The PDK used here is IHP SG13G2 with a modified .lib file: the timing, capacitance and power values were changed, while the .lef, .gds and wire RC files are unchanged. All results below are for the modified .lib, and differ from what the original PDK gives.

===== src/rtl/ms_latch_pkg.sv =====
// Shared types and helpers for the master-slave latch sequencer.
package ms_latch_pkg;

    typedef enum logic [2:0] {
        IDLE   = 3'd0,
        M_OPEN = 3'd1,
        GAP    = 3'd2,
        S_OPEN = 3'd3,
        ACK    = 3'd4
    } state_t;

    localparam int DEAD_DEF = 2;

    // An open count of zero would give a zero-length enable pulse; treat it as one.
    function automatic int unsigned eff_open(input int unsigned oc);
        return (oc == 0) ? 32'd1 : oc;
    endfunction

endpackage


===== src/rtl/ms_latch_seq_phase_timer.sv =====
// Loadable down-counter shared by all enable/dead-time phases; zero flags phase end.
// Latency: load takes effect next cycle; no backpressure, counts freely to zero and holds.
module phase_timer #(
    parameter int CW = 4
) (
    input  logic          clk,
    input  logic          rst,
    input  logic          load,
    input  logic [CW-1:0] load_val,
    input  logic          clear,
    output logic          zero
);

    logic [CW-1:0] cnt;

    always_ff @(posedge clk or negedge rst) begin
        if (!rst) begin
            cnt <= '0;
        end else if (clear) begin
            cnt <= '0;
        end else if (load) begin
            cnt <= load_val;
        end else if (cnt != '0) begin
            cnt <= cnt - 1'b1;
        end
    end

    assign zero = (cnt == '0);

endmodule


===== src/rtl/ms_latch_seq.sv =====
// Sequences master enable, dead time and slave enable for a latch bank; ack at 2N+DEAD after accept.
// Backpressure: req is only sampled in IDLE, so a held req simply waits; abort cancels in-flight phases.
module ms_latch_seq
    import ms_latch_pkg::*;
#(
    parameter int WIDTH = 8,
    parameter int DEAD  = DEAD_DEF,
    parameter int OW    = 4
) (
    input  logic             clk,
    input  logic             rst,
    input  logic             req,
    input  logic [WIDTH-1:0] din,
    input  logic [OW-1:0]    open_cycles,
    input  logic             abort,
    output logic             busy,
    output logic             ack,
    output logic             aborted,
    output logic             en_m,
    output logic             en_s,
    output logic [WIDTH-1:0] d_lat,
    output logic [7:0]       xfer_cnt
);

    localparam int DW = $clog2(DEAD + 1);
    localparam int CW = (OW > DW) ? OW : DW;

    state_t           state_q, state_d;
    logic [CW-1:0]    nm1_q, nm1_d;
    logic [CW-1:0]    nm1_in;
    logic             tmr_load, tmr_clear, tmr_zero;
    logic [CW-1:0]    tmr_val;
    logic             busy_d, ack_d, aborted_d, en_m_d, en_s_d;
    logic [WIDTH-1:0] d_lat_d;
    logic [7:0]       xfer_cnt_d;

    assign nm1_in = CW'(eff_open(32'(open_cycles)) - 32'd1);

    phase_timer #(.CW(CW)) u_timer (
        .clk      (clk),
        .rst      (rst),
        .load     (tmr_load),
        .load_val (tmr_val),
        .clear    (tmr_clear),
        .zero     (tmr_zero)
    );

    always_comb begin
        state_d    = state_q;
        nm1_d      = nm1_q;
        tmr_load   = 1'b0;
        tmr_val    = '0;
        tmr_clear  = 1'b0;
        ack_d      = 1'b0;
        aborted_d  = 1'b0;
        en_m_d     = 1'b0;
        en_s_d     = 1'b0;
        d_lat_d    = d_lat;
        xfer_cnt_d = xfer_cnt;

        case (state_q)
            IDLE: begin
                if (req && !abort) begin
                    state_d  = M_OPEN;
                    nm1_d    = nm1_in;
                    tmr_load = 1'b1;
                    tmr_val  = nm1_in;
                    d_lat_d  = din;
                    en_m_d   = 1'b1;
                end
            end
            M_OPEN: begin
                if (abort) begin
                    state_d   = IDLE;
                    aborted_d = 1'b1;
                    tmr_clear = 1'b1;
                end else if (tmr_zero) begin
                    state_d  = GAP;
                    tmr_load = 1'b1;
                    tmr_val  = CW'(DEAD - 1);
                end else begin
                    en_m_d = 1'b1;
                end
            end
            GAP: begin
                if (abort) begin
                    state_d   = IDLE;
                    aborted_d = 1'b1;
                    tmr_clear = 1'b1;
                end else if (tmr_zero) begin
                    state_d  = S_OPEN;
                    tmr_load = 1'b1;
                    tmr_val  = nm1_q;
                    en_s_d   = 1'b1;
                end
            end
            S_OPEN: begin
                if (abort) begin
                    state_d   = IDLE;
                    aborted_d = 1'b1;
                    tmr_clear = 1'b1;
                end else if (tmr_zero) begin
                    state_d    = ACK;
                    ack_d      = 1'b1;
                    xfer_cnt_d = xfer_cnt + 8'd1;
                    tmr_clear  = 1'b1;
                end else begin
                    en_s_d = 1'b1;
                end
            end
            ACK: begin
                // abort is deliberately ignored here: the transfer already completed
                state_d = IDLE;
            end
            default: begin
                state_d   = IDLE;
                tmr_clear = 1'b1;
            end
        endcase

        busy_d = (state_d != IDLE);
    end

    always_ff @(posedge clk or negedge rst) begin
        if (!rst) begin
            state_q  <= IDLE;
            nm1_q    <= '0;
            busy     <= 1'b0;
            ack      <= 1'b0;
            aborted  <= 1'b0;
            en_m     <= 1'b0;
            en_s     <= 1'b0;
            d_lat    <= '0;
            xfer_cnt <= '0;
        end else begin
            state_q  <= state_d;
            nm1_q    <= nm1_d;
            busy     <= busy_d;
            ack      <= ack_d;
            aborted  <= aborted_d;
            en_m     <= en_m_d;
            en_s     <= en_s_d;
            d_lat    <= d_lat_d;
            xfer_cnt <= xfer_cnt_d;
        end
    end

endmodule


===== config.mk =====
export PLATFORM = ihp-sg13g2
export DESIGN_NAME = ms_latch_seq
export DESIGN_NICKNAME = d
export VERILOG_FILES = /design/src/rtl/ms_latch_pkg.sv /design/src/rtl/ms_latch_seq_phase_timer.sv /design/src/rtl/ms_latch_seq.sv
export SDC_FILE = /design/constraint.sdc
export NUM_CORES = 1
export LEC_CHECK = 0
export BUFFER_PORTS_ARGS = -buffer_cell sg13g2_buf_2
export CORE_UTILIZATION = 52
export CTS_BUF_LIST = sg13g2_buf_4 sg13g2_buf_8
export CTS_CLUSTER_SIZE = 8
export DETAILED_ROUTE_END_ITERATION = 6
export HOLD_SLACK_MARGIN = 0.05
export LIB_FILES = /design/modified/sg13g2_stdcell_typ_1p20V_25C.lib
export PLACE_DENSITY = 0.77
export SLEW_MARGIN = 20
export SYNTH_ARGS = -nofsm -noshare
export SYNTH_HDL_FRONTEND = slang
export SYNTH_SLANG_ARGS = --single-unit

===== constraint.sdc =====
create_clock -name clk -period 2 [get_ports clk]
set_input_delay 0.3 -clock clk [delete_from_list [all_inputs] [get_ports clk]]
set_output_delay 0.3 -clock clk [all_outputs]
set_load 0.005 [all_outputs]

===== ihp-sg13g2_excerpts/config.mk =====
# Some lines of ihp-sg13g2/config.mk
# The design's config.mk overrides what is set with ?=.
export DONT_USE_CELLS += \
sg13g2_lgcp_1 \
sg13g2_sighold \
sg13g2_slgcp_1 \
sg13g2_dfrbp_2
export MIN_ROUTING_LAYER    ?= Metal2
export MAX_ROUTING_LAYER    ?= Metal5

===== ihp-sg13g2_excerpts/tech.lef =====
# Some lines of ihp-sg13g2/lef/sg13g2_tech.lef
LAYER Metal2
  TYPE ROUTING ;
  DIRECTION VERTICAL ;
  PITCH 0.48 ;
  WIDTH 0.20 ;
END Metal2
LAYER Metal3
  TYPE ROUTING ;
  DIRECTION HORIZONTAL ;
  PITCH 0.42 ;
  WIDTH 0.20 ;
END Metal3
LAYER Metal4
  TYPE ROUTING ;
  DIRECTION VERTICAL ;
  PITCH 0.48 ;
  WIDTH 0.20 ;
END Metal4
LAYER Metal5
  TYPE ROUTING ;
  DIRECTION HORIZONTAL ;
  PITCH 0.42 ;
  WIDTH 0.20 ;
END Metal5
# Some lines of ihp-sg13g2/lef/sg13g2_stdcell.lef
SITE CoreSite
  CLASS CORE ;
  SIZE 0.48 BY 3.78 ;
END CoreSite

===== ihp-sg13g2_excerpts/setRC.tcl =====
# Some lines of ihp-sg13g2/setRC.tcl
# Resistance in kohm and capacitance in pF, per um of wire. Final timing uses extracted values instead.
set_layer_rc -layer Metal2 -resistance 2.53519E-03 -capacitance 1.69121E-04
set_layer_rc -layer Metal3 -resistance 1.54329E-03 -capacitance 1.82832E-04
set_layer_rc -layer Metal4 -resistance 6.31424E-04 -capacitance 1.66454E-04
set_layer_rc -layer Metal5 -resistance 6.84051E-04 -capacitance 8.57431E-05
set_wire_rc -signal -resistance 2.07259E-03 -capacitance 1.73072E-04
set_wire_rc -clock -resistance 2.48603E-03 -capacitance 1.44812E-04

===== ihp-sg13g2_excerpts/modified/cells.lib =====
/* modified .lib: these are not the original PDK's values */
/* Excerpt of the modified library that the flow read. Cells: for some kinds of gate, the type with
   the most instances after synthesis (run 1). It also covers part of the worst setup path after
   synthesis (run 1). Delay tables are given for some arcs of that path, cut to the rows and columns
   near its slews and loads. Of an arc's conditions, only those that set its delay on the path are
   kept. Further tables are examples, with their first few index points only. Other cells,
   attributes and tables are omitted. */
/* /design/modified/sg13g2_stdcell_typ_1p20V_25C.lib (modified) */
library (sg13g2_stdcell_typ_1p20V_25C) {
  delay_model : table_lookup;
  capacitive_load_unit (1,pf);
  leakage_power_unit : "1pW";
  time_unit : "1ns";
  voltage_unit : "1V";
  nom_voltage : 1.2;
  power_lut_template (POWER_7x7ds1) {
    variable_1 : input_transition_time;
    variable_2 : total_output_net_capacitance;
  }
  lu_table_template (TIMING_DELAY_7x7ds1) {
    variable_1 : input_net_transition;
    variable_2 : total_output_net_capacitance;
  }
  power_lut_template (passive_POWER_7x1ds1) {
    variable_1 : input_transition_time;
  }
  cell (sg13g2_a221oi_1) {
    area : 14.5152;
    cell_leakage_power : 156.277;
    pin (Y) {
      direction : "output";
      function : "!((A1*A2)+(B1*B2)+C1)";
      timing () {
        related_pin : "A1";
        timing_sense : negative_unate;
        timing_type : combinational;
        cell_rise (TIMING_DELAY_7x7ds1) {
          index_1 ("0.0186, 0.0966, 0.174");
          index_2 ("0.001, 0.0234");
          values ( \
            "0.153778, 0.442584", \
            "0.194597, 0.486432", \
            "0.222928, 0.519484" \
          );
        }
      }
    }
    pin (A1) {
      direction : "input";
      capacitance : 0.00225458;
    }
    pin (A2) {
      direction : "input";
      capacitance : 0.00228188;
    }
    pin (B1) {
      direction : "input";
      capacitance : 0.00222264;
    }
    pin (B2) {
      direction : "input";
      capacitance : 0.00229565;
    }
    pin (C1) {
      direction : "input";
      capacitance : 0.00217048;
    }
  }
  cell (sg13g2_and3_1) {
    area : 12.7008;
    cell_leakage_power : 199.46;
    pin (X) {
      direction : "output";
      function : "(A*B*C)";
      timing () {
        related_pin : "A";
        timing_sense : positive_unate;
        timing_type : combinational;
        cell_rise (TIMING_DELAY_7x7ds1) {
          index_1 ("0.0186, 0.0966");
          index_2 ("0.001, 0.0234, 0.039");
          values ( \
            "0.151033, 0.278053, 0.351911", \
            "0.204456, 0.332334, 0.406676" \
          );
        }
      }
    }
    pin (A) {
      direction : "input";
      capacitance : 0.00223143;
    }
    pin (B) {
      direction : "input";
      capacitance : 0.00221268;
    }
    pin (C) {
      direction : "input";
      capacitance : 0.00221978;
    }
  }
  cell (sg13g2_buf_1) {
    area : 7.2576;
    cell_leakage_power : 84.9441;
    pin (X) {
      direction : "output";
      function : "A";
    }
    pin (A) {
      direction : "input";
      capacitance : 0.0024671;
    }
  }
  cell (sg13g2_buf_4) {
    area : 14.5152;
    pin (X) {
      direction : "output";
      function : "A";
      timing () {
        related_pin : "A";
        timing_sense : positive_unate;
        timing_type : combinational;
        cell_fall (TIMING_DELAY_7x7ds1) {
          index_1 ("0.0186, 0.0966");
          index_2 ("0.001, 0.0936");
          values ( \
            "0.120518, 0.244427", \
            "0.192701, 0.318556" \
          );
        }
      }
    }
    pin (A) {
      direction : "input";
      capacitance : 0.00403534;
    }
  }
  cell (sg13g2_dfrbpq_1) {
    area : 48.9888;
    cell_leakage_power : 510.516;
    pin (Q) {
      direction : "output";
      function : "IQ";
      timing () {
        related_pin : "CLK";
        timing_sense : non_unate;
        timing_type : rising_edge;
        cell_fall (TIMING_DELAY_7x7ds1) {
          index_1 ("0.0186, 0.0966");
          index_2 ("0.001, 0.0234");
          values ( \
            "0.251485, 0.340862", \
            "0.312787, 0.40237" \
          );
        }
      }
    }
    pin (CLK) {
      direction : "input";
      capacitance : 0.00293586;
      internal_power () {
        rise_power (passive_POWER_7x1ds1) {
          index_1 ("0.0186, 0.0966");
          values ( \
            "0.020768, 0.0200417" \
          );
        }
      }
    }
    pin (D) {
      direction : "input";
      capacitance : 0.0015048;
    }
    pin (RESET_B) {
      direction : "input";
      capacitance : 0.00539186;
    }
    ff (IQ,IQN) {
      clear : "RESET_B'";
      clocked_on : "CLK";
      next_state : "D";
    }
  }
  cell (sg13g2_inv_1) {
    area : 5.4432;
    cell_leakage_power : 47.8824;
    pin (Y) {
      direction : "output";
      function : "!(A)";
      timing () {
        related_pin : "A";
        timing_sense : negative_unate;
        timing_type : combinational;
        cell_rise (TIMING_DELAY_7x7ds1) {
          index_1 ("0.0186, 0.0966");
          index_2 ("0.001, 0.0234, 0.039");
          values ( \
            "0.0337261, 0.139231, 0.210145", \
            "0.0653268, 0.208902, 0.282641" \
          );
        }
      }
    }
    pin (A) {
      direction : "input";
      capacitance : 0.00321154;
    }
  }
  cell (sg13g2_mux2_1) {
    area : 18.144;
    cell_leakage_power : 189.681;
    pin (X) {
      direction : "output";
      function : "(!S*A0)+(S*A1)";
      timing () {
        related_pin : "A0";
        timing_sense : positive_unate;
        timing_type : combinational;
        cell_rise (TIMING_DELAY_7x7ds1) {
          index_1 ("0.0186, 0.0966");
          index_2 ("0.001, 0.0234, 0.039");
          values ( \
            "0.0940926, 0.1782, 0.231068", \
            "0.136389, 0.220893, 0.273875" \
          );
        }
      }
      internal_power () {
        related_pin : "S";
        rise_power (POWER_7x7ds1) {
          index_1 ("0.0186, 0.0966, 0.174");
          index_2 ("0.001, 0.0234, 0.039");
          values ( \
            "0.0139782, 0.0145643, 0.0146067", \
            "0.0138376, 0.014394, 0.0144839", \
            "0.0137895, 0.0142369, 0.0143317" \
          );
        }
      }
    }
    pin (A0) {
      direction : "input";
      capacitance : 0.00205761;
    }
    pin (A1) {
      direction : "input";
      capacitance : 0.00213461;
    }
    pin (S) {
      direction : "input";
      capacitance : 0.00373723;
    }
  }
  cell (sg13g2_nand3_1) {
    area : 9.072;
    cell_leakage_power : 84.5693;
    pin (Y) {
      direction : "output";
      function : "!(A*B*C)";
    }
    pin (A) {
      direction : "input";
      capacitance : 0.002563;
    }
    pin (B) {
      direction : "input";
      capacitance : 0.00267845;
    }
    pin (C) {
      direction : "input";
      capacitance : 0.00265146;
    }
  }
  cell (sg13g2_nand4_1) {
    area : 10.8864;
    pin (Y) {
      direction : "output";
      function : "!(A*B*C*D)";
      timing () {
        related_pin : "C";
        timing_sense : negative_unate;
        timing_type : combinational;
        cell_fall (TIMING_DELAY_7x7ds1) {
          index_1 ("0.3294, 0.6408, 1.263");
          index_2 ("0.001, 0.0234");
          values ( \
            "0.174607, 0.421189", \
            "0.216267, 0.514578", \
            "0.270688, 0.660746" \
          );
        }
      }
    }
    pin (A) {
      direction : "input";
      capacitance : 0.00255522;
    }
    pin (B) {
      direction : "input";
      capacitance : 0.0026792;
    }
    pin (C) {
      direction : "input";
      capacitance : 0.00269587;
    }
    pin (D) {
      direction : "input";
      capacitance : 0.00266941;
    }
  }
  cell (sg13g2_nor3_1) {
    area : 9.072;
    cell_leakage_power : 86.5265;
    pin (Y) {
      direction : "output";
      function : "!(A+B+C)";
    }
    pin (A) {
      direction : "input";
      capacitance : 0.00264966;
    }
    pin (B) {
      direction : "input";
      capacitance : 0.00265959;
    }
    pin (C) {
      direction : "input";
      capacitance : 0.00255091;
    }
  }
  cell (sg13g2_nor4_2) {
    area : 21.7728;
    pin (Y) {
      direction : "output";
      function : "!(A+B+C+D)";
      timing () {
        related_pin : "D";
        timing_sense : negative_unate;
        timing_type : combinational;
        cell_rise (TIMING_DELAY_7x7ds1) {
          index_1 ("0.0186, 0.0966");
          index_2 ("0.001, 0.0468, 0.078");
          values ( \
            "0.100248, 0.547262, 0.844646", \
            "0.139325, 0.588505, 0.887039" \
          );
        }
      }
    }
    pin (A) {
      direction : "input";
      capacitance : 0.00506781;
    }
    pin (B) {
      direction : "input";
      capacitance : 0.0050311;
    }
    pin (C) {
      direction : "input";
      capacitance : 0.00499141;
    }
    pin (D) {
      direction : "input";
      capacitance : 0.00486989;
    }
  }
  cell (sg13g2_o21ai_1) {
    area : 9.072;
    cell_leakage_power : 84.8488;
    pin (Y) {
      direction : "output";
      function : "!((A1+A2)*B1)";
      timing () {
        related_pin : "A1";
        timing_sense : negative_unate;
        timing_type : combinational;
        cell_rise (TIMING_DELAY_7x7ds1) {
          index_1 ("0.0186, 0.0966, 0.174");
          index_2 ("0.001, 0.0234");
          values ( \
            "0.0868939, 0.290715", \
            "0.123953, 0.332842", \
            "0.148049, 0.368895" \
          );
        }
      }
    }
    pin (A1) {
      direction : "input";
      capacitance : 0.00320297;
    }
    pin (A2) {
      direction : "input";
      capacitance : 0.00317357;
    }
    pin (B1) {
      direction : "input";
      capacitance : 0.00304915;
    }
  }
  cell (sg13g2_or2_1) {
    area : 9.072;
    cell_leakage_power : 164.3;
    pin (X) {
      direction : "output";
      function : "(A+B)";
    }
    pin (A) {
      direction : "input";
      capacitance : 0.0025675;
    }
    pin (B) {
      direction : "input";
      capacitance : 0.002389;
    }
  }
  cell (sg13g2_or4_1) {
    area : 14.5152;
    pin (X) {
      direction : "output";
      function : "(A+B+C+D)";
      timing () {
        related_pin : "A";
        timing_sense : positive_unate;
        timing_type : combinational;
        cell_fall (TIMING_DELAY_7x7ds1) {
          index_1 ("0.0966, 0.174, 0.3294");
          index_2 ("0.001, 0.0234, 0.039");
          values ( \
            "0.22101, 0.311434, 0.354888", \
            "0.240655, 0.33173, 0.374817", \
            "0.269959, 0.363273, 0.407111" \
          );
        }
      }
    }
    pin (A) {
      direction : "input";
      capacitance : 0.00269136;
    }
    pin (B) {
      direction : "input";
      capacitance : 0.00259704;
    }
    pin (C) {
      direction : "input";
      capacitance : 0.00256297;
    }
    pin (D) {
      direction : "input";
      capacitance : 0.00247758;
    }
  }
  cell (sg13g2_xnor2_1) {
    area : 14.5152;
    cell_leakage_power : 149.971;
    pin (Y) {
      direction : "output";
      function : "!(A^B)";
      timing () {
        related_pin : "B";
        timing_sense : positive_unate;
        timing_type : combinational;
        when : "A";
        cell_fall (TIMING_DELAY_7x7ds1) {
          index_1 ("0.0186, 0.0966, 0.174");
          index_2 ("0.001, 0.0234");
          values ( \
            "0.10791, 0.244785", \
            "0.155937, 0.296431", \
            "0.187122, 0.329352" \
          );
        }
      }
      internal_power () {
        related_pin : "B";
        rise_power (POWER_7x7ds1) {
          index_1 ("0.0186, 0.0966, 0.174");
          index_2 ("0.001, 0.0234, 0.039");
          values ( \
            "0.0112161, 0.0111695, 0.010915", \
            "0.0107406, 0.0109629, 0.0109089", \
            "0.0107485, 0.0109826, 0.010905" \
          );
        }
      }
    }
    pin (A) {
      direction : "input";
      capacitance : 0.00590288;
    }
    pin (B) {
      direction : "input";
      capacitance : 0.00534273;
    }
  }
}

Results with the modified .lib:
Cells and area after synthesis (run 1), for the excerpt's cell types:

Cells by type
* dfrbpq_1: count 31, area of all instances 1518.7 um^2
* mux2_1: count 13, area of all instances 235.9 um^2
* nand3_1: count 10, area of all instances 90.7 um^2
* xnor2_1: count 9, area of all instances 130.6 um^2
* nor3_1: count 5, area of all instances 45.4 um^2
* o21ai_1: count 5, area of all instances 45.4 um^2
* a221oi_1: count 4, area of all instances 58.1 um^2
* or2_1: count 3, area of all instances 27.2 um^2
* buf_1: count 3, area of all instances 21.8 um^2
* inv_1: count 3, area of all instances 16.3 um^2
* and3_1: count 2, area of all instances 25.4 um^2
* nand4_1: count 2, area of all instances 21.8 um^2
* nor4_2: count 1, area of all instances 21.8 um^2
* buf_4: count 1, area of all instances 14.5 um^2
* or4_1: count 1, area of all instances 14.5 um^2
* other types (14): count 31, area of all instances 317.4 um^2
* all cells: count 124, area of all instances 2605.3 um^2

Worst setup path after synthesis (run 1), arc by arc:

No wires, ideal clock.

* path type: reg-to-reg
* launch clock arrival: 0.0000 ns

Arc by arc
* dfrbpq_1: arc CLK to Q, edges rise to fall, input transition 0.0000 ns, load capacitance 0.0190 pF, cell delay 0.3085 ns, output arrival 0.3085 ns
* or4_1: arc A to X, edges fall to fall, input transition 0.1075 ns, load capacitance 0.0039 pF, cell delay 0.2354 ns, output arrival 0.5438 ns
* buf_4: arc A to X, edges fall to fall, input transition 0.0467 ns, load capacitance 0.0213 pF, cell delay 0.1739 ns, output arrival 0.7177 ns
* nor4_2: arc D to Y, edges fall to rise, input transition 0.0618 ns, load capacitance 0.0288 pF, cell delay 0.3939 ns, output arrival 1.1116 ns
* nand4_1: arc C to Y, edges rise to fall, input transition 0.4832 ns, load capacitance 0.0053 pF, cell delay 0.2477 ns, output arrival 1.3593 ns
* xnor2_1: arc B to Y, edges fall to fall, input transition 0.1661 ns, load capacitance 0.0015 pF, cell delay 0.1872 ns, output arrival 1.5465 ns

* data arrival time: 1.5465 ns
* data required time: 1.7864 ns
* slack: 0.2399 ns

Results with the modified .lib:
==> impl.org, run 1 <==
** STA
- Clock skew on the completed layout was measured at 0.006602 ns.
- Setup repair after global routing could not meet its margin everywhere.
- Counting I/O delays and the setup requirement, the final critical path takes 1.885 ns.
- After routing, the total negative slack on setup checks comes to 0 ns.
- Endpoints failing hold :: 0
- Slew Viols, Final :: 0
- Headroom to the max-slew limit came out at 81.50%.
- For the pin with the worst max-slew slack, the measured transition is 0.4640 ns.
- Final worst-path cycle share :: 94.25%
- Final hold analysis gives a worst-case slack of 0.1178 ns.
- Timing would allow up to 0.5305 GHz.
- Setup violations remaining at the end of the flow were counted as 0.
- The max-fanout violation count came to 0.

** Worst setup path
- CP max-delay cell :: sg13g2_dfrbpq_2
- Tracing the worst setup path back leads to its startpoint at u_timer.cnt[0].
- Walking the worst path, the cells encountered are or4_1 > nor4_2 > buf_2 > nand4_1 > xnor2_1.
- Maximum fanout along the worst path :: 8
- Total buffers and inverters traversed by the critical path :: 1
- The critical path is of the flop to flop type.
- Required time at the worst-slack endpoint :: roughly 2.3 ns
- For the worst setup path, the data arrival time is approximately 2.2 ns.
- In this run the critical register-to-register path is launched from u_timer.cnt[0].
- Crit path capture type :: flop
- Reg2Reg Setup Slack :: around 0.11 ns
- Category of cells accounting for the largest share of critical-path delay :: simple AND/OR/NAND/NOR gates
- Startpoint class of the critical path :: flop
- For this run, the slowest stage of the critical path takes 0.38 ns.

** Finish
- From synthesis to final layout, the design area changed by 20.47%.
- Cells with a size suffix above 1 make up ~30% of the layout.
- The final layout contains 194 nets.
- Diode count :: 0

** Floorplanning
- The die is between 100 and 150 um tall.
- The flow inserted 0 tap cells.
- The die covers 11,190 um2.
- For this design the top-level I/O count stands at 37.
- In this run the horizontal extent of the chip is 105.8 um.
- Initial standard-cell utilization of the core :: 54.64%
- Core footprint :: about 4800 um2
- Row generation in the floorplan step produced 18 rows.

** Placed design
- Input and output buffers added on the ports amount to 36.
- Routability-driven placement finished with a final weighted congestion of 0.5059.
- The HPWL after detailed placement is roughly 3300 um.

** GRT
- The first global-routing pass estimated 6818 um of wire.
- The initial antenna violation count is 0.
- Vias in the first global route :: about 1,100
- In the global route stage, overall resource usage came out at 5.715%.
- Entering global routing, the biggest net connects 9 pins.
- Summed over all layers, the global routing overflow is 0.

** Drt
- The routed design uses 2106 um of Metal3 wire.
- Total routed wire length on the Metal2 layer :: 2106 um
- Dividing the detail-routed wire length by the instance count gives about 24 um.
- For this run, the detailed router's first-pass iteration total came to 4.
- The detail route stage leaves a number of antenna-violating nets equal to 0.
- In this run, the number of DRC markers left after iteration 0 of detailed routing was between 50 and 60.
- Via count of the routed design :: 1,080
- For this run, design rule violations remaining after detail routing come to 0.
- For this block, the routed nets add up to between 4000 and 5000 um of wire.
- Via-per-instance ratio :: 6.102
- After detailed routing, the Metal4 layer carries 31 um of wire.

** Yosys
- Of the total synthesized cell area, the portion taken by XOR and XNOR cells is 6.686%.
- Main combinational cell family by area after synthesis :: simple AND/OR/NAND/NOR gates
- The mapped netlist covers 2605 um2.
- Sequential elements use 58.29% of the synthesized area.
- The average instance in the mapped netlist occupies 21.01 um2.
- In this run, synthesis produced a sequential element count of 31.
- The number of different library cells used by synthesis comes to 29.
- For this run, the number of Yosys warnings is 1.
- Post-synthesis share of cell area spent on and, or, nand and nor gates :: 17.13%
- Synthesized instance count :: approximately 120
- After synthesis, the share of cell area in mux cells is 9.053%.
- Summing the areas of all compound-gate instances in the mapped netlist gives 6.471% of the synthesized area.
- Number of nets in the synthesized netlist :: 140

** Outcome
- The flow ran to the end, and the final reports show no timing, DRC or antenna violations.

** Clocking
- Clk root buf :: sg13g2_buf_4
- Number of buffers on the longest clock path :: 2
- CTS Buf Count :: 9
- The clock drives 31 sinks.
- In this run the number of H-tree levels came out at 3.
- CTS clk-pin slew, worst paths :: 0.08 ns
- Buffers inserted to repair hold after CTS numbered 0.
- The clock reaches the later pin of the worst-skew pair after 0.47 ns.
- TritonCTS built the clock tree.

** Job
- Max-cap check violation count :: 0

** Worst hold path
- Type of the most critical hold path :: input pin to flop
- The startpoint identified for the worst hold timing path is din[2].

** Pwr
- Summed over all cells, the static leakage comes to between 100 and 150 nW.
- Power spread over the standard cell area amounts to roughly 1000 nW/um2.
- The worst-case IR drop observed on VDD is about 7.7 mV.
kinds of logic (layout without fill, tap and decap cells):
family                    Yosys count  count (layout)
muxes                              13              13
buffers and inverters               8              61
and+or+nand+nor                    45              45
AOI/OAI and AO/OA                  15              15
DFF                                31              31
xor gates and xnor gates           12              12
path summary, 6_finish.rpt:
| path | end | cells past startpoint |
|---|---|---|
| max in group asynchronous | xfer_cnt[6] | 2 |
| worst max-delay path | xfer_cnt[5] | 5 |
| worst min register to register | nm1_q[3] | 1 |
| worst max register to register | xfer_cnt[5] | 5 |
| worst min-delay path | d_lat[2] | 2 |
| min in group asynchronous | state_q[1] | 1 |
through the flow:
step	area (um2)	power, mW	util, %	worst slack, ns	cells
3_3_place_gp	2959	2.773	62.06	0.1398	165
6_report	3139	3.164	65.83	0.1149	177
4_1_cts	3095	3.156	64.92	0.02107	175
2_1_floorplan	2605	2.585	-	0.2399	124
3_5_place_dp	2959	2.788	62.06	0.06816	165
5_1_grt	3139	3.272	65.83	-0.02674	177
what timing repair did:
item                                    in CTS  in global routing
endpoints found under the setup margin       0                 20
resized for setup                            0                  6
setup buffers                                0                  2
synth_stat cells:
cell | instances | area (um2)
sg13g2_o21ai_1 | 5 | 45.36
sg13g2_nand3_1 | 10 | 90.72
sg13g2_inv_1 | 3 | 16.33
sg13g2_nand2_1 | 3 | 21.77
sg13g2_a21o_1 | 1 | 12.70
sg13g2_xnor2_1 | 9 | 130.6
sg13g2_buf_4 | 1 | 14.52
sg13g2_nor4_2 | 1 | 21.77
sg13g2_mux2_1 | 13 | 235.9
sg13g2_dfrbpq_1 | 31 | 1519
sg13g2_nand2b_1 | 3 | 27.22
sg13g2_and2_1 | 1 | 9.072
sg13g2_nor4_1 | 2 | 21.77
sg13g2_nor2_1 | 5 | 36.29
sg13g2_nand4_1 | 2 | 21.77
sg13g2_or2_1 | 3 | 27.22
sg13g2_or4_1 | 1 | 14.52
sg13g2_or4_2 | 1 | 16.33
sg13g2_a221oi_1 | 4 | 58.06
sg13g2_buf_1 | 3 | 21.77
sg13g2_nand3b_1 | 2 | 25.40
sg13g2_and4_1 | 1 | 14.52
sg13g2_nor2b_1 | 3 | 27.22
sg13g2_a22oi_1 | 4 | 43.39
sg13g2_xor2_1 | 3 | 43.55
sg13g2_and3_1 | 2 | 25.40
sg13g2_nor3_1 | 5 | 45.36
sg13g2_a21oi_1 | 1 | 9.072
sg13g2_buf_2 | 1 | 9.072
layout by cell type, fill, tap and decap left out:
| cell | n |
|---|---|
| sg13g2_buf_1 | 10 |
| sg13g2_a21o_1 | 1 |
| sg13g2_nand4_1 | 2 |
| sg13g2_buf_4 | 9 |
| sg13g2_nand2b_1 | 3 |
| sg13g2_nor4_2 | 3 |
| sg13g2_nor3_1 | 5 |
| sg13g2_or4_1 | 1 |
| sg13g2_o21ai_1 | 5 |
| sg13g2_and4_1 | 1 |
| sg13g2_and2_1 | 1 |
| sg13g2_and3_1 | 2 |
| sg13g2_inv_1 | 4 |
| sg13g2_nand2_1 | 3 |
| sg13g2_or4_2 | 1 |
| sg13g2_nor2_1 | 5 |
| sg13g2_nand3b_1 | 2 |
| sg13g2_xor2_1 | 3 |
| sg13g2_buf_2 | 38 |
| sg13g2_nand3_1 | 10 |
| sg13g2_a22oi_1 | 4 |
| sg13g2_or2_1 | 3 |
| sg13g2_a221oi_1 | 4 |
| sg13g2_a21oi_1 | 1 |
| sg13g2_dfrbpq_2 | 2 |
| sg13g2_dfrbpq_1 | 29 |
| sg13g2_xnor2_1 | 9 |
| sg13g2_nor2b_1 | 3 |
| sg13g2_mux2_1 | 13 |
registers in the layout, indices dropped and copies added (netlist names):
register,count
xfer_cnt,8
en_m,1
u_timer.cnt,4
aborted,1
en_s,1
nm1_q,4
busy,1
d_lat,8
state_q,2
ack,1
per-layer routing:
| metal | global-route usage (%) | share of wire, % | vias up |
|---|---|---|---|
| Metal5 | 0 | 0.38 | - |
| Metal4 | 0 | 0.73 | 2 |
| Metal3 | 9.868 | 49 | 9 |
| Metal2 | 13.38 | 49 | 484 |
| Metal1 | - | - | 585 |
report_power, final:
group          switching (mW)  internal (mW)
combinational           0.190          0.388
clock                   0.140          0.250
sequential             0.0931           2.10
area by class of cell:
class / count / area [um2]
flip-flops and latches: 31 / 1522
clock buffers: 9 / 130.6
inverters: 3 / 16.33
multi-input cells: 85 / 1047
repair buffers: 48 / 417.3
fillers: 237 / 1629
clock inverters: 1 / 5.443
Power figures use the tool's default switching activity.
==> inputs of run 2 (changes only) <==
- CORE_UTILIZATION: 52 -> 54
- PLACE_DENSITY: 0.77 -> 0.8
Results with the modified .lib:
==> impl.org, run 2 (synthesized netlist as in run 1, its figures left out) <==
** Worst setup path
- The critical path in this run is classified as flop to flop.
- Traced cell by cell, the critical path runs through or4_1 > nor4_2 > buf_2 > nand4_1 > xnor2_1.
- The largest fanout of any net on the critical path is 8 (unchanged).
- The reg-to-reg setup timing slack came to 0.06 ns (-0.05 ns).
- Total buffers and inverters traversed by the critical path :: 1 (unchanged)
- Startpoint class of the critical path :: flop
- The endpoint arrival time on the critical path was 2.19 ns (+0.03 ns).
- CP peak stage delay :: 0.37 ns (about the same)
- The required time reported for the critical path endpoint is 2.25 ns (-0.02 ns).
- STA classifies the critical path endpoint as a flop.
- CP max-delay cell :: sg13g2_dfrbpq_1
- Category of cells accounting for the largest share of critical-path delay :: simple AND/OR/NAND/NOR gates

** Finish
- The number of antenna cells inserted was 0 (unchanged).
- Post-layout nets :: 195 (+0.52%)
- Leaving out fill and tap cells, the most frequent cells in the layout are sg13g2_buf_2 (38), sg13g2_dfrbpq_1 (26), sg13g2_mux2_1 (13).
- From synthesis to final layout, the design area changed by 20.96%.
- The post-layout utilization of the core is 67.01% (+1.2 points).
- Most common library cell in the layout ignoring fill and taps :: sg13g2_buf_2
- Final non-filler cell area :: 3152 um2 (+0.40%)
- Multi-input logic area :: 1047 um2 (unchanged)
- Fillcell total :: 212 (-11%)
- Top Registers :: d_lat x8, xfer_cnt x8
- Sequential cell area :: 1528 um2 (+0.36%)
- The share of post-route cells with drive strength above 1 came to 32.02% (+2.1 points).

** Floorplanning
- Core footprint :: 4703 um2 (-1.4%)
- Number of tap cells added at floorplan :: 0 (unchanged)
- The overall die height came to 104.5 um (-1.3%).
- The die area came to 10,910 um2 (-2.5%).
- X dimension of the die :: 104.5 um (-1.3%)
- The I/O pin total came to 37 (unchanged).
- Rows :: 18 (unchanged)
- The starting utilization of the core area is 55.40% (+0.76 points).

** STA
- The worst-case clock skew was 0.01034 ns (+0.003740 ns).
- The clock period minus worst slack is 1.936 ns (+0.05062 ns).
- Worst Max-Slew Pin Slew :: 0.5005 ns (+0.03652 ns)
- Endpoints failing hold :: 0 (unchanged)
- Setup repair after global routing could not meet its margin everywhere.
- Slew Viols, Final :: 0 (unchanged)
- The count of final setup violators was 0 (unchanged).
- The max-fanout violation count is 0 (unchanged).
- Final worst-path cycle share :: 96.78% (+2.5 points)
- Worst max-slew margin expressed relative to the limit :: 80.04% (-1.5 points)
- Highest clock rate :: 0.5166 GHz (-2.6%)

** Clocking
- Number of levels the H-tree was split into :: 3 (unchanged)
- Number of buffers on the longest clock path :: 2 (unchanged)
- The insertion delay of the later-clocked pin in the worst-skew pair came to 0.48 ns (about the same).
- TritonCTS built the clock tree.
- The TritonCTS buffer count came to 9 (unchanged).
- The TritonCTS sink count came to 31 (unchanged).
- CTS clk-pin slew, worst paths :: 0.08 ns (about the same)
- Cts hold-fix bufs :: 0 (unchanged)
- Clk root buf :: sg13g2_buf_4

** GRT
- Pin count of the biggest net entering global routing :: 9 (unchanged)
- Initial antenna violation count :: 0 (unchanged)
- The global routing usage summed across all routing layers came to 6.217% (+0.50 points).
- The global-route wire length before repair came to 7171 um (+5.2%).
- Leftover overflow at the end of global routing :: 0 (unchanged)
- Vias in the first global route :: 1,164 (+3.0%)

** Pwr
- VDD IR-drop max :: 6.088 mV (-21%)
- The ratio of total power to cell area is 1017 nW/um2 (+0.89%).
- Leakage power :: 124.1 nW (-1.4%)

** Drt
- Via-per-instance ratio :: 6.281 (+2.9%)
- The number of remaining DRC errors was 0 (unchanged).
- The number of DRC violations after detailed-routing iteration 0 was 72 (+38%).
- The post-detailed-routing wire length is 4590 um (+7.7%).
- WL/cell :: 25.79 um (+7.1%)
- The vias after detailed routing is 1,118 (+3.5%).
- Drt pass-1 iters :: 4 (unchanged)
- Number of nets with antenna violations after routing :: 0 (unchanged)

** Placed design
- Number of port buffers :: 36 (unchanged)
- The placed instance area was 2961 um2 (about the same).
- Weighted congestion at the end of routability-driven global placement :: 0.4743 (-6.2%)
- The estimated wirelength of the detail-placed design came to 3457 um (+3.9%).

** Outcome
- Outcome :: complete, no violations

** Job
- Max-cap check violation count :: 0 (unchanged)

** Worst hold path
- The tightest min-delay check is of the input pin to flop type.
run 2: repair_timing:
| item | CTS | global route |
|---|---|---|
| gates resized for setup | 0 | 9 |
| endpoints found under the setup margin | 0 | 17 |
| setup buffers | 0 | 3 |
run 2: power breakdown:
part / total, mW / internal, mW / switching, mW
combinational: 0.599 / 0.394 / 0.206
sequential: 2.21 / 2.11 / 0.0996
clock: 0.394 / 0.250 / 0.144
run 2: metrics by stage:
step           total power, mW  TNS (ns)  instances  setup slack, ns  hold slack, ns
6_report                 3.205         0        178          0.06432          0.1059
5_1_grt                  3.304  -0.06445        178         -0.06445         0.06972
4_1_cts                  3.169         0        175          0.04132         0.09074
3_5_place_dp             2.796         0        165          0.08332          0.4687
3_3_place_gp             2.772         0        165           0.1872          0.4587
2_1_floorplan            2.585         0        124           0.2399          0.4480
run 2: layout make-up:
class                      instances  share of cell area, %
timing repair buffer              49                  13.47
clock buffer                       9                  4.145
sequential                        31                  48.47
multi-input combinational         85                  33.22
inverter                           3                 0.5181
clock inverter                     1                 0.1727
run 2: worst paths after layout:
path	endpoint	depth (start not counted)	startpoint
max	xfer_cnt[5]	5	u_timer.cnt[3]
min	d_lat[0]	2	din[0]
max reg2reg	xfer_cnt[5]	5	u_timer.cnt[3]
min reg2reg	d_lat[0]	1	d_lat[0]
max in group asynchronous	nm1_q[3]	2	rst
min in group asynchronous	xfer_cnt[7]	1	rst
run 2: per-layer routing:
layer	part of all wire, %	global-route usage (%)	routed length (um)	up-vias
Metal2	51	15.25	2323	524
Metal1	-	-	-	582
Metal5	0	0	0	-
Metal4	1.5	0	70	0
Metal3	48	10.23	2196	12
==> inputs of run 3 (changes only) <==
- CORE_UTILIZATION: 54 -> 59
- PLACE_DENSITY: 0.8 -> 0.87
- clock period: 2 -> 2.26 ns (I/O delays scaled with it)
Results with the modified .lib:
==> impl.org, run 3 (synthesized netlist as in run 1, its figures left out) <==
** Finish
- The number of antenna cells inserted came to 0 (unchanged).
- Post-synthesis to final-layout area growth :: 19.57%
- The layout net count came to 190 (-2.6%).
- The library cell used most frequently in the layout, excluding fill and tap cells, is sg13g2_buf_2.
- Post-layout util :: 73.72% (+6.7 points)
- The number of inserted filler cells in the final layout came to 175 (-17%).
- In the final layout, the registers with the most flip-flops are d_lat x8, xfer_cnt x8.
- The share of post-route cells with drive strength above 1 was 28.90% (-3.1 points).
- The library cells used most frequently in the layout, excluding fill and tap cells, are sg13g2_buf_2 (37), sg13g2_dfrbpq_1 (31), sg13g2_mux2_1 (13).

** Worst setup path
- The worst register-to-register path begins at u_timer.cnt[0].
- Worst reg-to-reg path cell count :: 5 (unchanged)
- The critical path in this run is classified as flop to flop.
- Required time at the worst-slack endpoint :: 2.50 ns (+0.25 ns)
- The largest fanout of any net on the critical path is 8 (unchanged).
- The worst setup path is launched from a flop.
- Crit path capture type :: flop
- Reg2Reg Setup Slack :: 0.20 ns (+0.14 ns)
- Worst EP arrival :: 2.30 ns (+0.11 ns)
- The worst register-to-register path ends at xfer_cnt[5].

** Job
- The number of max-capacitance violations reported was 0 (unchanged).

** Floorplanning
- X dimension of the die :: 101.5 um (-2.9%)
- The overall die height came to 101.5 um (-2.9%).
- Count of pins on the block boundary :: 37 (unchanged)
- The starting utilization of the core area was 61.66% (+6.3 points).
- Die ar. :: 10,290 um2 (-5.7%)
- The number of core rows is 17 (-1).
- Number of tap cells added at floorplan :: 0 (unchanged)
- Core footprint :: 4226 um2 (-10%)

** Drt
- The post-detailed-routing wire length was 4702 um (+2.4%).
- The via density per instance came to 6.445 (+2.6%).
- Routed wl Metal4 :: 91 um (+30%)
- The number of antenna-violating nets in the routed design is 0 (unchanged).
- Metal3 routed WL :: 2004 um (-8.7%)
- The number of remaining DRC errors is 0 (unchanged).
- Detailed Route Iter0 Violations :: 91 (+26%)
- Drt pass-1 iters :: 4 (unchanged)
- Total routed wire length on the Metal2 layer :: 2607 um (+12%)
- Via count of the routed design :: 1,115 (-0.27%)
- The routed length per instance came to 27.18 um (+5.4%).

** Clocking
- Number of levels the H-tree was split into :: 3 (unchanged)
- Insertion delay of the later-clocked pin in the worst-skew pair :: 0.48 ns (about the same)
- Clock sink count :: 31 (unchanged)
- The TritonCTS buffer count is 9 (unchanged).
- The buffer depth of the longest clock path is 2 (unchanged).
- The clock transition at the register clock pins on the worst setup and hold paths after CTS was 0.08 ns (about the same).
- TritonCTS built the clock tree.
- Clock tree synthesis selected as its root buffer the cell sg13g2_buf_4.

** STA
- Highest clock rate :: 0.4863 GHz (-5.9%)
- The count of final setup violators was 0 (unchanged).
- Number of max-fanout violations in the final report :: 0 (unchanged)
- The clock period minus worst slack was 2.056 ns (+0.1205 ns).
- Worst max-slew margin expressed relative to the limit :: 74.98% (-5.1 points)
- Worst Max-Slew Pin Slew :: 0.6275 ns (+0.1270 ns)
- Slew Viols, Final :: 0 (unchanged)
- Skew final :: 0.005285 ns (-0.005058 ns)
- Setup repair after global routing left no endpoint under its margin.
- The setup TNS after final layout was 0 ns (unchanged).
- Final worst-path cycle share :: 90.98% (-5.8 points)
- The hold violation total from the final report came to 0 (unchanged).

** Placed design
- The estimated wirelength of the detail-placed design was 3599 um (+4.1%).
- Weighted congestion at the end of routability-driven global placement :: 0.5350 (+13%)
- The number of buffers inserted by port buffering is 36 (unchanged).

** GRT
- Pin count of the biggest net entering global routing :: 9 (unchanged)
- The total congestion overflow after global routing was 0 (unchanged).
- The initial antenna violation count was 0 (unchanged).
- The global-route wire length before repair was 7408 um (+3.3%).
- The global routing usage summed across all routing layers came to 6.675% (+0.46 points).
- Vias in the first global route :: 1,158 (-0.52%)

** Pwr
- The leakage component of the power is 93.68 nW (-25%).
- Pwr Density :: 898.4 nW/um2 (-12%)
- VDD IR-drop max :: 7.370 mV (+21%)

** Outcome
- The run finished with clean final reports.

** Worst hold path
- Worst Hold Launch :: din[7]
- Hold path depth :: 2 (unchanged)
- The worst hold path terminates at d_lat[7].
- The path class of the tightest hold or removal check is input pin to flop.
## run 3: cell count changes in the layout (fill, tap and decap cells not counted), sizes merged
cell,before,now
buf,58,53
## run 3: per-stage QoR
stage | worst slack, ns | power, mW | hold slack (ns) | instance area [um2] | cells
after floorplan | 0.4999 | 2.287 | 0.4480 | 2605 | 124
after global placement | 0.3756 | 2.445 | 0.4573 | 2956 | 162
after detailed placement | 0.1390 | 2.472 | 0.4705 | 2956 | 162
after CTS | 0.06545 | 2.801 | 0.1430 | 3092 | 172
after global routing | 0.02689 | 2.883 | 0.1058 | 3115 | 173
final | 0.2038 | 2.799 | 0.1472 | 3115 | 173
## run 3: power by group
part	internal, mW	switching, mW	total (mW)
registers	1.86	0.0847	1.94
clock network	0.222	0.132	0.353
logic	0.332	0.173	0.505
## run 3: layer usage
layer,part of all wire [%],GRT usage [%]
Metal2,55,17.94
Metal3,43,9.807
Metal4,1.9,0.09394
Metal5,0,0
## run 3: what timing repair did
action,in CTS,in global routing
resized for setup,0,3
setup buffers,0,1
hold buffers,0,0
setup endpoints to repair,0,4
## run 3: cell type report
type / count / area [um2] / area share [%]
multi-input cells: 85 / 1025 / 32.91
flip-flops and latches: 31 / 1519 / 48.75
repair buffers: 44 / 419.1 / 13.45
clock inverters: 1 / 5.443 / 0.1747
clock buffers: 9 / 130.6 / 4.193
inverters: 3 / 16.33 / 0.5242
## run 3: worst max path at each step
stage	from	cells after the start	end
final	u_timer.cnt[0]	5	xfer_cnt[5]
after global routing	u_timer.cnt[0]	5	xfer_cnt[5]
after CTS	state_q[1]	5	xfer_cnt[5]
after detailed placement	state_q[1]	5	xfer_cnt[5]
after global placement	abort	6	xfer_cnt[3]
after floorplan	u_timer.cnt[0]	5	xfer_cnt[5]
## run 3: critical path: stages (launching register included)
cell and delay, ns:
sg13g2_dfrbpq_1 0.39, sg13g2_or4_1 0.34, sg13g2_nor4_2 0.38, sg13g2_buf_8 0.33, sg13g2_nand4_1 0.20, sg13g2_xnor2_1 0.19
